==> src/rtl/inst_fetcher.sv <==
// rtl/inst_fetcher.sv - single-instruction fetch sequencer between instruction memory and decoder
module inst_fetcher #(
  parameter logic [31:0] RESET_PC = 32'h0
) (
  input  logic        clk_in,
  input  logic        rst_in,
  input  logic        rdy_in,
  // instruction memory port
  output logic        mem_req,
  output logic [31:0] mem_addr,
  input  logic        mem_done,
  input  logic [31:0] mem_data,
  // decoder port
  output logic [31:0] inst,
  output logic [31:0] inst_addr,
  output logic        start_decode,
  input  logic        issue_signal,
  input  logic        jalr_stall,
  input  logic [31:0] next_pc,
  // ROB flush
  input  logic        wrong_predicted,
  input  logic [31:0] correct_pc
);

  typedef enum logic [1:0] {
    IDLE  = 2'd0,
    REQ   = 2'd1,
    HOLD  = 2'd2,
    DRAIN = 2'd3
  } state_e;

  state_e      state_q, state_d;
  logic [31:0] pc_q, pc_d;
  logic [31:0] inst_q, inst_d;
  logic [31:0] inst_addr_q, inst_addr_d;
  logic [31:0] redirect_pc_q, redirect_pc_d;

  // The decoder already stalls itself on an unresolved JALR by withholding
  // issue_signal, so HOLD covers that case without looking at this input.
  logic unused_jalr_stall;
  assign unused_jalr_stall = jalr_stall;

  // Outputs are pure decodes of the registered state.
  always_comb begin
    mem_req      = (state_q == REQ) || (state_q == DRAIN);
    mem_addr     = pc_q;
    start_decode = (state_q == HOLD) && rdy_in;
    inst         = inst_q;
    inst_addr    = inst_addr_q;
  end

  // Next-state logic; with rdy_in low every register simply holds.
  always_comb begin
    state_d       = state_q;
    pc_d          = pc_q;
    inst_d        = inst_q;
    inst_addr_d   = inst_addr_q;
    redirect_pc_d = redirect_pc_q;

    if (rdy_in) begin
      unique case (state_q)
        IDLE: begin
          if (wrong_predicted) begin
            pc_d = correct_pc;
          end
          state_d = REQ;
        end

        REQ: begin
          if (wrong_predicted && mem_done) begin
            // Returning word belongs to the squashed path; refetch at once.
            pc_d    = correct_pc;
            state_d = REQ;
          end else if (wrong_predicted) begin
            // The request in flight cannot be withdrawn, and mem_addr must
            // stay on it, so park the restart PC until the data comes back.
            redirect_pc_d = correct_pc;
            state_d       = DRAIN;
          end else if (mem_done) begin
            inst_d      = mem_data;
            inst_addr_d = pc_q;
            state_d     = HOLD;
          end
        end

        HOLD: begin
          if (wrong_predicted) begin
            // Flush beats issue: the held instruction is dropped.
            pc_d    = correct_pc;
            state_d = REQ;
          end else if (issue_signal) begin
            pc_d    = next_pc;
            state_d = REQ;
          end
        end

        DRAIN: begin
          if (mem_done) begin
            // Stale data is discarded; a flush in this same cycle is the
            // newest and therefore wins over the parked redirect.
            pc_d    = wrong_predicted ? correct_pc : redirect_pc_q;
            state_d = REQ;
          end else if (wrong_predicted) begin
            redirect_pc_d = correct_pc;
          end
        end

        default: begin
          state_d = IDLE;
        end
      endcase
    end
  end

  // State and datapath registers with synchronous active-high reset.
  always_ff @(posedge clk_in) begin
    if (rst_in) begin
      state_q       <= IDLE;
      pc_q          <= RESET_PC;
      inst_q        <= 32'h0;
      inst_addr_q   <= 32'h0;
      redirect_pc_q <= 32'h0;
    end else begin
      state_q       <= state_d;
      pc_q          <= pc_d;
      inst_q        <= inst_d;
      inst_addr_q   <= inst_addr_d;
      redirect_pc_q <= redirect_pc_d;
    end
  end

endmodule
==> config.mk <==
export PLATFORM = ihp-sg13g2
export DESIGN_NAME = inst_fetcher
export DESIGN_NICKNAME = d
export VERILOG_FILES = /design/src/rtl/inst_fetcher.sv
export SDC_FILE = /design/constraint.sdc
export NUM_CORES = 1
export LEC_CHECK = 0
export ABC_AREA = 1
export BUFFER_PORTS_ARGS = -buffer_cell sg13g2_buf_2
export CAP_MARGIN = 20
export CELL_PAD_IN_SITES_DETAIL_PLACEMENT = 1
export CELL_PAD_IN_SITES_GLOBAL_PLACEMENT = 1
export CORE_MARGIN = 22
export CORE_UTILIZATION = 42
export CTS_BUF_LIST = sg13g2_buf_8 sg13g2_buf_16
export DETAILED_ROUTE_END_ITERATION = 8
export PLACE_DENSITY = 0.93
export SLEW_MARGIN = 15
export SYNTH_ARGS = -nofsm -noshare
export SYNTH_HDL_FRONTEND = slang
export SYNTH_SLANG_ARGS = --single-unit
==> constraint.sdc <==
create_clock -name clk_in -period 1.2 [get_ports clk_in]
set_input_delay 0.18 -clock clk_in [delete_from_list [all_inputs] [get_ports clk_in]]
set_output_delay 0.18 -clock clk_in [all_outputs]
set_load 0.1 [all_outputs]
==> results by group, run 1 <==
Status
  • Status: finished, violations left
  • Failing checks: fanout limit, setup timing

Logic synthesis
  • XOR/XNOR share of the synthesized area: 0%
  • Compound-gate portion of the synthesized area: 10.4%
  • Top FF cell, synth: dfrbpq_1
  • Leading area contributor after synthesis: dfrbpq_1
  • Post-synthesis mux area share: 0%
  • Combinational family with the most area after synthesis: simple AND/OR/NAND/NOR gates
  • Register area share after synthesis: 46.7%
  • Syn_area_per_cell: 14.0 um2
  • Top cell types by occurrence after synthesis: nand2_1 (250), dfrbpq_1 (130), inv_1 (100), nor2_1 (93)
  • Share of the synthesized area in the top cell type: 46.7%
  • Syn Inst Count: 971
  • Yosys cell types: 22
  • Seq cells post-synth: 130
  • Simple-Gate Fraction of Synth Area: 32.0%
  • Warnings, synthesis: 1
  • Mapped Area: 13,600 um2
  • Dominant cells by area after synthesis: dfrbpq_1 (47%), nand2_1 (13%), nand2_2 (7.3%)
  • Top-count cell post-synth: nand2_1

Floorplan
  • Area of the die: 50,300 um2
  • Row cnt: 47
  • Die W: 224 um
  • Core Region: 32,000 um2
  • Initial Utilization: 42.6%
  • TAP cells: 0
  • I/O pin cnt: 201
  • Vert. Die Dim: 224 um

Global routing
  • GRT Overall Usage: 9.74%
  • GR Overflow Total: 0
  • Initial antenna violation count: 0
  • Largest net degree at the start of global routing: 17
  • Via count of the first global-routing pass: 7,871
  • First-pass GRT wire length: 56,300 um

Drt
  • DRT Pass-1 Iters: 5
  • Vias per Instance: 5.23
  • Routed wl Metal3: 15,600 um
  • Routed wl Metal4: 957 um
  • Routed WL: 37,800 um
  • Wl on Metal2: 21,300 um
  • Final antenna-violating net count: 0
  • Routed len/inst: 26.5 um
  • Residual DRC: 0
  • Starting DRT DRC Count: 358
  • Total number of vias: 7,473

STA
  • Relative slew slack: 90.1%
  • Final worst slack: -0.0153 ns
  • Clock skew: 0.00907 ns
  • Setup Viol. Count Final: 1
  • Final hold slack: 0.0236 ns
  • Final Cycle Share: 101%
  • Worst-Margin Slew: 0.248 ns
  • Final hold vios: 0
  • Pins over their fanout limit: 1
  • RSZ-0062 raised after global routing: yes
  • Crit path time final: 1.22 ns
  • Fmax: 823 MHz
  • Slew Viols, Final: 0

Clock network
  • CTS root buf: buf_8
  • CTS Sinks: 130
  • Reg clk slew, reported paths: 0.02 ns
  • CTS buffer count: 49
  • Clock buffer depth: 3
  • H-tree levels: 5
  • CTS tree: built
  • Skew-Pair Late Insertion Delay: 0.37 ns

Worst setup path
  • Cell Chain, Critical Path: inv_8 > nor2_2 > inv_4 > buf_8 > nor2b_2 > buf_16
  • CP required: 1.02 ns
  • Crit-path max cell delay: 0.23 ns
  • Crit end category: primary output
  • Critical path class: flip-flop to primary output
  • Family with the most delay on the worst path: buffers and inverters
  • Slowest CP cell: dfrbpq_2
  • Crit path buf inv count: 4
  • Worst setup SP type: flip-flop
  • Critical Path Fanout Max: 6
  • Critical Path AT: 1.04 ns

Pwr
  • Peak supply drop: 0.0185 V
  • Pwr Total: 0.0142 W
  • Pwr dens: 752 nW/um2
  • Leak Pwr: 782 nW

Final layout
  • Nets: 1,530
  • Inserted Diodes: 0
  • Finished Cell Area: 18,800 um2
  • Area grow syn2layout: 38.2%
  • Final Core Density: 58.9%
  • Share of layout cells above drive strength 1: 32.3%
  • Layout fillers: 2,331

Place
  • Dpl cell area: 16,700 um2
  • DP Wirelength: 28,700 um
  • Setup slack at placement: -0.0135 ns
  • GP Congestion: 0.574
  • PortBufs: 199

Flow run
  • Max cap viols: 0

Worst hold path
  • Hold Crit Class: input port to flip-flop
==> tightest hold or removal path, stage by stage <==
cell and delay (ns):
buf_2 0.06, o21ai_1 0.08, a21oi_1 0.03
==> stage by stage <==
step / setup TNS [ns] / std cells
2_1_floorplan: 0 / 1100
4_1_cts: -0.0469 / 1414
3_5_place_dp: -0.0327 / 1353
5_1_grt: -0.715 / 1428
3_3_place_gp: 0 / 1351
6_report: -0.0153 / 1428
==> power breakdown <==
part	switching, W	internal (W)	total (W)
Clock	0.00165	0.00395	0.00561
Combinational	0.00151	0.000733	0.00224
Sequential	0.000124	0.00621	0.00633
==> worst paths after layout <==
kind | start | end | slack [ns] | depth (start not counted)
max | state_q[1]$_SDFFE_PP0P_ | start_decode | -0.02 | 6
min | mem_data[25] | inst[25]$_SDFFE_PP0P_ | 0.02 | 3
max reg2reg | state_q[1]$_SDFFE_PP0P_ | inst[7]$_SDFFE_PP0P_ | 0.01 | 10
min reg2reg | inst_addr[27]$_SDFFE_PP0P_ | inst_addr[27]$_SDFFE_PP0P_ | 0.28 | 2
==> timing repair <==
action                                  in CTS  in global routing
gates cloned                                 0                  0
setup buffers                                6                 15
pin swaps                                    2                 14
hold buffers                                 3                  3
endpoints found under the hold margin        3                  3
endpoints found under the setup margin       5                105
resized for setup                           11                 50
==> cell usage in the layout (no fill, tap or decap), drive strengths merged <==
master,count
nand3,4
nand2b,1
buf,380
dfrbpq,130
nor3,33
o21ai,64
nand2,342
tiehi,130
a21oi,92
inv,109
dlygate4sd3,6
nor2b,41
nor2,96
==> state kept, by name, indices dropped and copies added, names as in the netlist <==
signal and flops:
state_q 2, redirect_pc_q 32, inst 32, inst_addr 32, mem_addr 32
==> final cells by class <==
cell class                 count  area [um2]  share of cell area (%)
clock buffer                  49        1500                    7.98
inverter                     106         610                    3.23
timing repair buffer         337        3590                    19.1
tie                          130         943                    5.01
sequential                   130        6370                    33.8
clock inverter                 3        16.3                  0.0866
multi-input combinational    673        5810                    30.8
==> layer usage <==
layer / track usage (%) / part of all wire, %
Metal3: 14.5 / 41
Metal5: 0 / 0
Metal2: 25.6 / 56
Metal4: 0.0785 / 2.5
==> cells by family after synthesis <==
logic type,count (synthesis)
AND/OR/NAND/NOR,517
other,1
buffers and inverters,167
flip-flops,130
AO/OA/AOI/OAI,156
(Power assumes the default switching activity.)
==> inputs of run 2 (changes only) <==
TNS_END_PERCENT = 10   (was unset)
==> results by group, run 2 (synthesis gave the netlist of run 1 again) <==
Worst setup path
  • CP required: 1.02 ns (about the same)
  • Critical Path AT: 1.04 ns (about the same)
  • Cell Chain, Critical Path: inv_8 > nor2_2 > inv_4 > buf_8 > nor2b_2 > buf_16 (unchanged)
  • Critical Path Fanout Max: 6 (unchanged)
  • Worst setup SP type: flip-flop (unchanged)
  • Critical path class: flip-flop to primary output (unchanged)
  • Crit end category: primary output (unchanged)
  • Slowest CP cell: dfrbpq_2 (unchanged)
  • Crit-path max cell delay: 0.22 ns (was 0.23 ns)

Final layout
  • Multi-input logic area: 5800 um2 (was 5810 um2)
  • Layout fillers: 2,344 (was 2,331)
  • Area grow syn2layout: 37.4% (was 38.2%)
  • Most frequent cells in the layout: nand2_1 (249), buf_2 (226), tiehi (130), dfrbpq_1 (128), inv_1 (103) (was nand2_1 (248), buf_2 (222), tiehi (130), dfrbpq_1 (128), inv_1 (103))
  • Post-Layout Cell Count: 1,428 (unchanged)
  • Nets: 1,530 (unchanged)
  • Register area: 6370 um2 (unchanged)
  • Share of layout cells above drive strength 1: 32.0% (was 32.3%)
  • Commonest non-fill, non-tap cell in the layout: nand2_1 (unchanged)
  • Inserted Diodes: 0 (unchanged)

STA
  • Fmax: 821 MHz (was 823 MHz)
  • Relative slew slack: 90.1% (about the same)
  • Clock skew: 0.00719 ns (was 0.00907 ns)
  • Crit path time final: 1.22 ns (about the same)
  • Setup Viol. Count Final: 2 (was 1)
  • Pins over their fanout limit: 1 (unchanged)
  • RSZ-0062 raised after global routing: yes (unchanged)
  • Final worst slack: -0.0178 ns (was -0.0153 ns)
  • Final hold vios: 0 (unchanged)
  • Final Cycle Share: 101% (about the same)
  • Worst-Margin Slew: 0.248 ns (about the same)
  • Slew Viols, Final: 0 (unchanged)
  • Setup TNS: -0.0309 ns (was -0.0153 ns)

Drt
  • Routed len/inst: 26.4 um (was 26.5 um)
  • DRT Pass-1 Iters: 4 (was 5)
  • Wl on Metal2: 21,200 um (was 21,300 um)
  • Starting DRT DRC Count: 294 (was 358)
  • Vias per Instance: 5.18 (was 5.23)
  • Routed wl Metal4: 939 um (was 957 um)
  • Routed WL: 37,700 um (was 37,800 um)
  • Total number of vias: 7,401 (was 7,473)
  • Residual DRC: 0 (unchanged)
  • Routed wl Metal3: 15,500 um (was 15,600 um)
  • Final antenna-violating net count: 0 (unchanged)

Floorplan
  • Area of the die: 50,300 um2 (unchanged)
  • Initial Utilization: 42.6% (unchanged)
  • Row cnt: 47 (unchanged)
  • Vert. Die Dim: 224 um (unchanged)
  • Core Region: 32,000 um2 (unchanged)
  • I/O pin cnt: 201 (unchanged)
  • TAP cells: 0 (unchanged)
  • Die W: 224 um (unchanged)

Clock network
  • Clock buffer depth: 3 (unchanged)
  • CTS buffer count: 49 (unchanged)
  • CTS tree: built (unchanged)
  • CTS root buf: buf_8 (unchanged)
  • Reg clk slew, reported paths: 0.02 ns (about the same)
  • H-tree levels: 5 (unchanged)
  • CTS Sinks: 130 (unchanged)
  • Skew-Pair Late Insertion Delay: 0.37 ns (about the same)

Place
  • DP Wirelength: 28,700 um (unchanged)
  • Placed Instances: 1,353 (unchanged)
  • PortBufs: 199 (unchanged)
  • GP Congestion: 0.574 (unchanged)

Global routing
  • Largest net degree at the start of global routing: 17 (unchanged)
  • Initial antenna violation count: 0 (unchanged)
  • First-pass GRT wire length: 56,300 um (unchanged)
  • GR Overflow Total: 0 (unchanged)
  • GRT Overall Usage: 9.74% (unchanged)
  • Via count of the first global-routing pass: 7,871 (unchanged)

Pwr
  • Pwr dens: 756 nW/um2 (was 752 nW/um2)
  • Peak supply drop: 0.0164 V (was 0.0185 V)
  • Leak Pwr: 784 nW (was 782 nW)

Status
  • Status: finished, violations left (unchanged)
  • Failing checks: fanout limit, setup timing (unchanged)

Worst hold path
  • Hold Crit Class: input port to flip-flop (unchanged)

Flow run
  • Max cap viols: 0 (unchanged)
[run 2: changes by cell type in the layout (fill, tap and decap cells not counted)]
cell / change
a21oi_1: +2
a21oi_2: -2
buf_1: +2
buf_16: -1
buf_2: +4
buf_4: -1
buf_8: -4
nand2_1: +1
nand2_2: -1
nor3_1: -1
nor3_2: +1
[run 2: worst paths after layout]
path	from	to	cells after the start	slack [ns]
max	state_q[1]$_SDFFE_PP0P_	start_decode	6	-0.02
min	mem_data[30]	inst[30]$_SDFFE_PP0P_	3	0.03
max reg2reg	state_q[1]$_SDFFE_PP0P_	inst[0]$_SDFFE_PP0P_	10	-0.01
min reg2reg	inst_addr[27]$_SDFFE_PP0P_	inst_addr[27]$_SDFFE_PP0P_	2	0.28
[run 2: worst max-delay path, delay by kind of cell (launching register included)]
kind | cells | cell delay, ns
flops | 1 | 0.22
buf+inv | 4 | 0.28
simple gates | 2 | 0.18
[run 2: what timing repair did]
action	CTS	global route
gates resized for setup	11	35
cloned	0	0
setup buffers	6	12
hold buffers	3	3
pin swaps	2	9
endpoints found under the hold margin	3	3
endpoints found under the setup margin	5	105
[run 2: routing by layer]
metal	part of all wire [%]	up-vias	track usage [%]
Metal1	-	3887	-
Metal2	56	3377	25.6
Metal3	41	137	14.5
Metal4	2.5	0	0.0785
Metal5	0	-	0
[run 2: per-stage QoR]
stage / hold slack [ns] / utilization, % / setup WS, ns / power [W] / instance area (um2)
2_1_floorplan: 0.285 / - / 0.0159 / 0.00794 / 14600
3_3_place_gp: 0.274 / 52.2 / 0.0233 / 0.00840 / 16700
3_5_place_dp: 0.278 / 52.2 / -0.0135 / 0.00848 / 16700
4_1_cts: 0.00149 / 57.4 / -0.0284 / 0.0141 / 18400
5_1_grt: -0.00330 / 58.6 / -0.0730 / 0.0146 / 18700
6_report: 0.0275 / 58.6 / -0.0178 / 0.0142 / 18700
[run 2: where the power goes]
part           internal (W)  total, W  switching [W]
clock network       0.00395   0.00560        0.00165
registers           0.00621   0.00633       0.000124
logic              0.000725   0.00223        0.00151
total                0.0109    0.0142        0.00328
[run 2: area by class of cell]
type | instances | area share, %
tie cells | 130 | 5.04
clock inverters | 3 | 0.0872
multi-input cells | 673 | 31.0
inverters | 106 | 3.25
clock buffers | 49 | 8.03
repair buffers | 337 | 18.6
flip-flops and latches | 130 | 34.0
==> inputs of run 3 (changes only) <==
BUFFER_PORTS_ARGS = -buffer_cell sg13g2_buf_4   (was -buffer_cell sg13g2_buf_2)
==> results by group, run 3 (synthesis gave the netlist of run 1 again) <==
Floorplan
  • TAP cells: 0 (unchanged)
  • Area of the die: 50,300 um2 (unchanged)
  • Core Region: 32,000 um2 (unchanged)
  • Initial Utilization: 42.6% (unchanged)
  • I/O pin cnt: 201 (unchanged)
  • Die W: 224 um (unchanged)
  • Row cnt: 47 (unchanged)
  • Vert. Die Dim: 224 um (unchanged)

Final layout
  • Most frequent cells in the layout: nand2_1 (248), buf_4 (216), tiehi (130), dfrbpq_1 (128), inv_1 (102) (was nand2_1 (249), buf_2 (226), tiehi (130), dfrbpq_1 (128), inv_1 (103))
  • Commonest non-fill, non-tap cell in the layout: nand2_1 (unchanged)
  • Nets: 1,539 (was 1,530)
  • Share of layout cells above drive strength 1: 31.2% (was 32.0%)
  • Finished Cell Area: 19,900 um2 (was 18,700 um2)
  • Inserted Diodes: 0 (unchanged)
  • Area grow syn2layout: 45.9% (was 37.4%)
  • Layout fillers: 2,205 (was 2,344)
  • Post-Layout Cell Count: 1,437 (was 1,428)

Global routing
  • GR Overflow Total: 0 (unchanged)
  • First-pass GRT wire length: 57,400 um (was 56,300 um)
  • Initial antenna violation count: 0 (unchanged)
  • Largest net degree at the start of global routing: 17 (unchanged)
  • GRT Overall Usage: 9.96% (was 9.74%)
  • Via count of the first global-routing pass: 7,993 (was 7,871)

Worst setup path
  • Worst setup SP type: flip-flop (unchanged)
  • CP required: 1.43 ns (was 1.02 ns)
  • Critical path class: flip-flop to flip-flop (was flip-flop to primary output)
  • Critical Path Fanout Max: 8 (was 6)
  • Critical Path AT: 1.48 ns (was 1.04 ns)
  • Crit end category: flip-flop (was primary output)

Drt
  • Starting DRT DRC Count: 319 (was 294)
  • Vias per Instance: 5.24 (was 5.18)
  • Routed wl Metal4: 790 um (was 939 um)
  • Total number of vias: 7,527 (was 7,401)
  • Highest Signal Layer: Metal4 (unchanged)
  • DRT Pass-1 Iters: 4 (unchanged)
  • Wl on Metal2: 22,700 um (was 21,200 um)
  • Routed len/inst: 27.6 um (was 26.4 um)
  • Routed wl Metal3: 16,100 um (was 15,500 um)
  • Final antenna-violating net count: 0 (unchanged)
  • Residual DRC: 0 (unchanged)
  • Routed WL: 39,600 um (was 37,700 um)

Pwr
  • Peak supply drop: 0.0219 V (was 0.0164 V)
  • Pwr Total: 0.0144 W (was 0.0142 W)
  • Pwr dens: 724 nW/um2 (was 756 nW/um2)
  • Leak Pwr: 756 nW (was 784 nW)

STA
  • Final hold vios: 0 (unchanged)
  • Fmax: 803 MHz (was 821 MHz)
  • Clock skew: 0.00836 ns (was 0.00719 ns)
  • Setup Viol. Count Final: 13 (was 2)
  • Final worst slack: -0.0459 ns (was -0.0178 ns)
  • Worst-Margin Slew: 0.264 ns (was 0.248 ns)
  • RSZ-0062 raised after global routing: yes (unchanged)
  • Relative slew slack: 89.5% (was 90.1%)
  • Slew Viols, Final: 0 (unchanged)
  • Final Cycle Share: 104% (was 101%)
  • Pins over their fanout limit: 1 (unchanged)
  • Final hold slack: 0.0237 ns (was 0.0275 ns)
  • Crit path time final: 1.25 ns (was 1.22 ns)

Clock network
  • Reg clk slew, reported paths: 0.03 ns (was 0.02 ns)
  • Clock buffer depth: 3 (unchanged)
  • CTS tree: built (unchanged)
  • Skew-Pair Late Insertion Delay: 0.37 ns (about the same)
  • H-tree levels: 5 (unchanged)
  • CTS Sinks: 130 (unchanged)
  • CTS root buf: buf_8 (unchanged)
  • CTS buffer count: 49 (unchanged)

Status
  • Failing checks: fanout limit, setup timing (unchanged)
  • Status: finished, violations left (unchanged)

Place
  • Dpl cell area: 17,700 um2 (was 16,700 um2)
  • Setup slack at placement: -0.0570 ns (was -0.0135 ns)
  • Placed Instances: 1,355 (was 1,353)
  • PortBufs: 199 (unchanged)
  • DP Wirelength: 28,900 um (was 28,700 um)
  • GP Congestion: 0.576 (was 0.574)

Flow run
  • Max cap viols: 0 (unchanged)

Worst hold path
  • Hold Crit Class: input port to flip-flop (unchanged)
==> run 3: cell types whose count changed in the layout (fill, tap and decap cells not counted), sizes merged <==
cell	before	now
dlygate4sd3	6	23
buf	380	372
==> run 3: per-stage QoR <==
| step | TNS [ns] | util (%) |
|---|---|---|
| floorplan | 0 | - |
| global placement | 0 | 55.4 |
| detailed placement | -0.356 | 55.5 |
| CTS | -0.262 | 60.8 |
| global route | -4.41 | 62.2 |
| finish | -0.255 | 62.2 |
==> run 3: timing repair <==
item / CTS / global route
resized for setup: 21 / 24
setup buffers: 6 / 1
cloned: 0 / 0
pin swaps: 1 / 3
endpoints found under the setup margin: 26 / 74
hold buffers: 3 / 20
endpoints found under the hold margin: 4 / 20
==> run 3: worst max-delay path: stages (launching register included) <==
cell      delay, ns
dfrbpq_2       0.21
buf_1          0.10
nor2_2         0.09
inv_2          0.06
nor2_2         0.08
nand2b_2       0.09
buf_4          0.11
buf_2          0.13
o21ai_1        0.16
a21oi_1        0.09
==> run 3: power breakdown <==
group	switching, W	total, W	internal [W]
clock network	0.00168	0.00563	0.00395
registers	0.000133	0.00634	0.00621
logic	0.00153	0.00243	0.000892
total	0.00335	0.0144	0.0110
==> run 3: per-layer routing <==
metal	GRT usage, %	vias up
Metal5	0	-
Metal4	0.166	0
Metal3	14.8	110
Metal2	26.2	3512
Metal1	-	3905
==> run 3: area by class of cell <==
cell class              instances  area, um2  share of cell area, %
inverters                     106        619                   3.11
flip-flops and latches        130       6370                   32.0
clock buffers                  49       1500                   7.56
multi-input cells             673       5840                   29.3
repair buffers                346       4600                   23.1
tie cells                     130        943                   4.74
clock inverters                 3       16.3                 0.0821
==> run 3: worst paths after layout <==
check	startpoint	end	slack, ns	cells after the start
max reg2reg	state_q[1]$_SDFFE_PP0P_	inst[8]$_SDFFE_PP0P_	-0.05	9
min reg2reg	inst[1]$_SDFFE_PP0P_	inst[1]$_SDFFE_PP0P_	0.29	2
max	state_q[1]$_SDFFE_PP0P_	inst[8]$_SDFFE_PP0P_	-0.05	9
min	mem_data[30]	inst[30]$_SDFFE_PP0P_	0.02	3
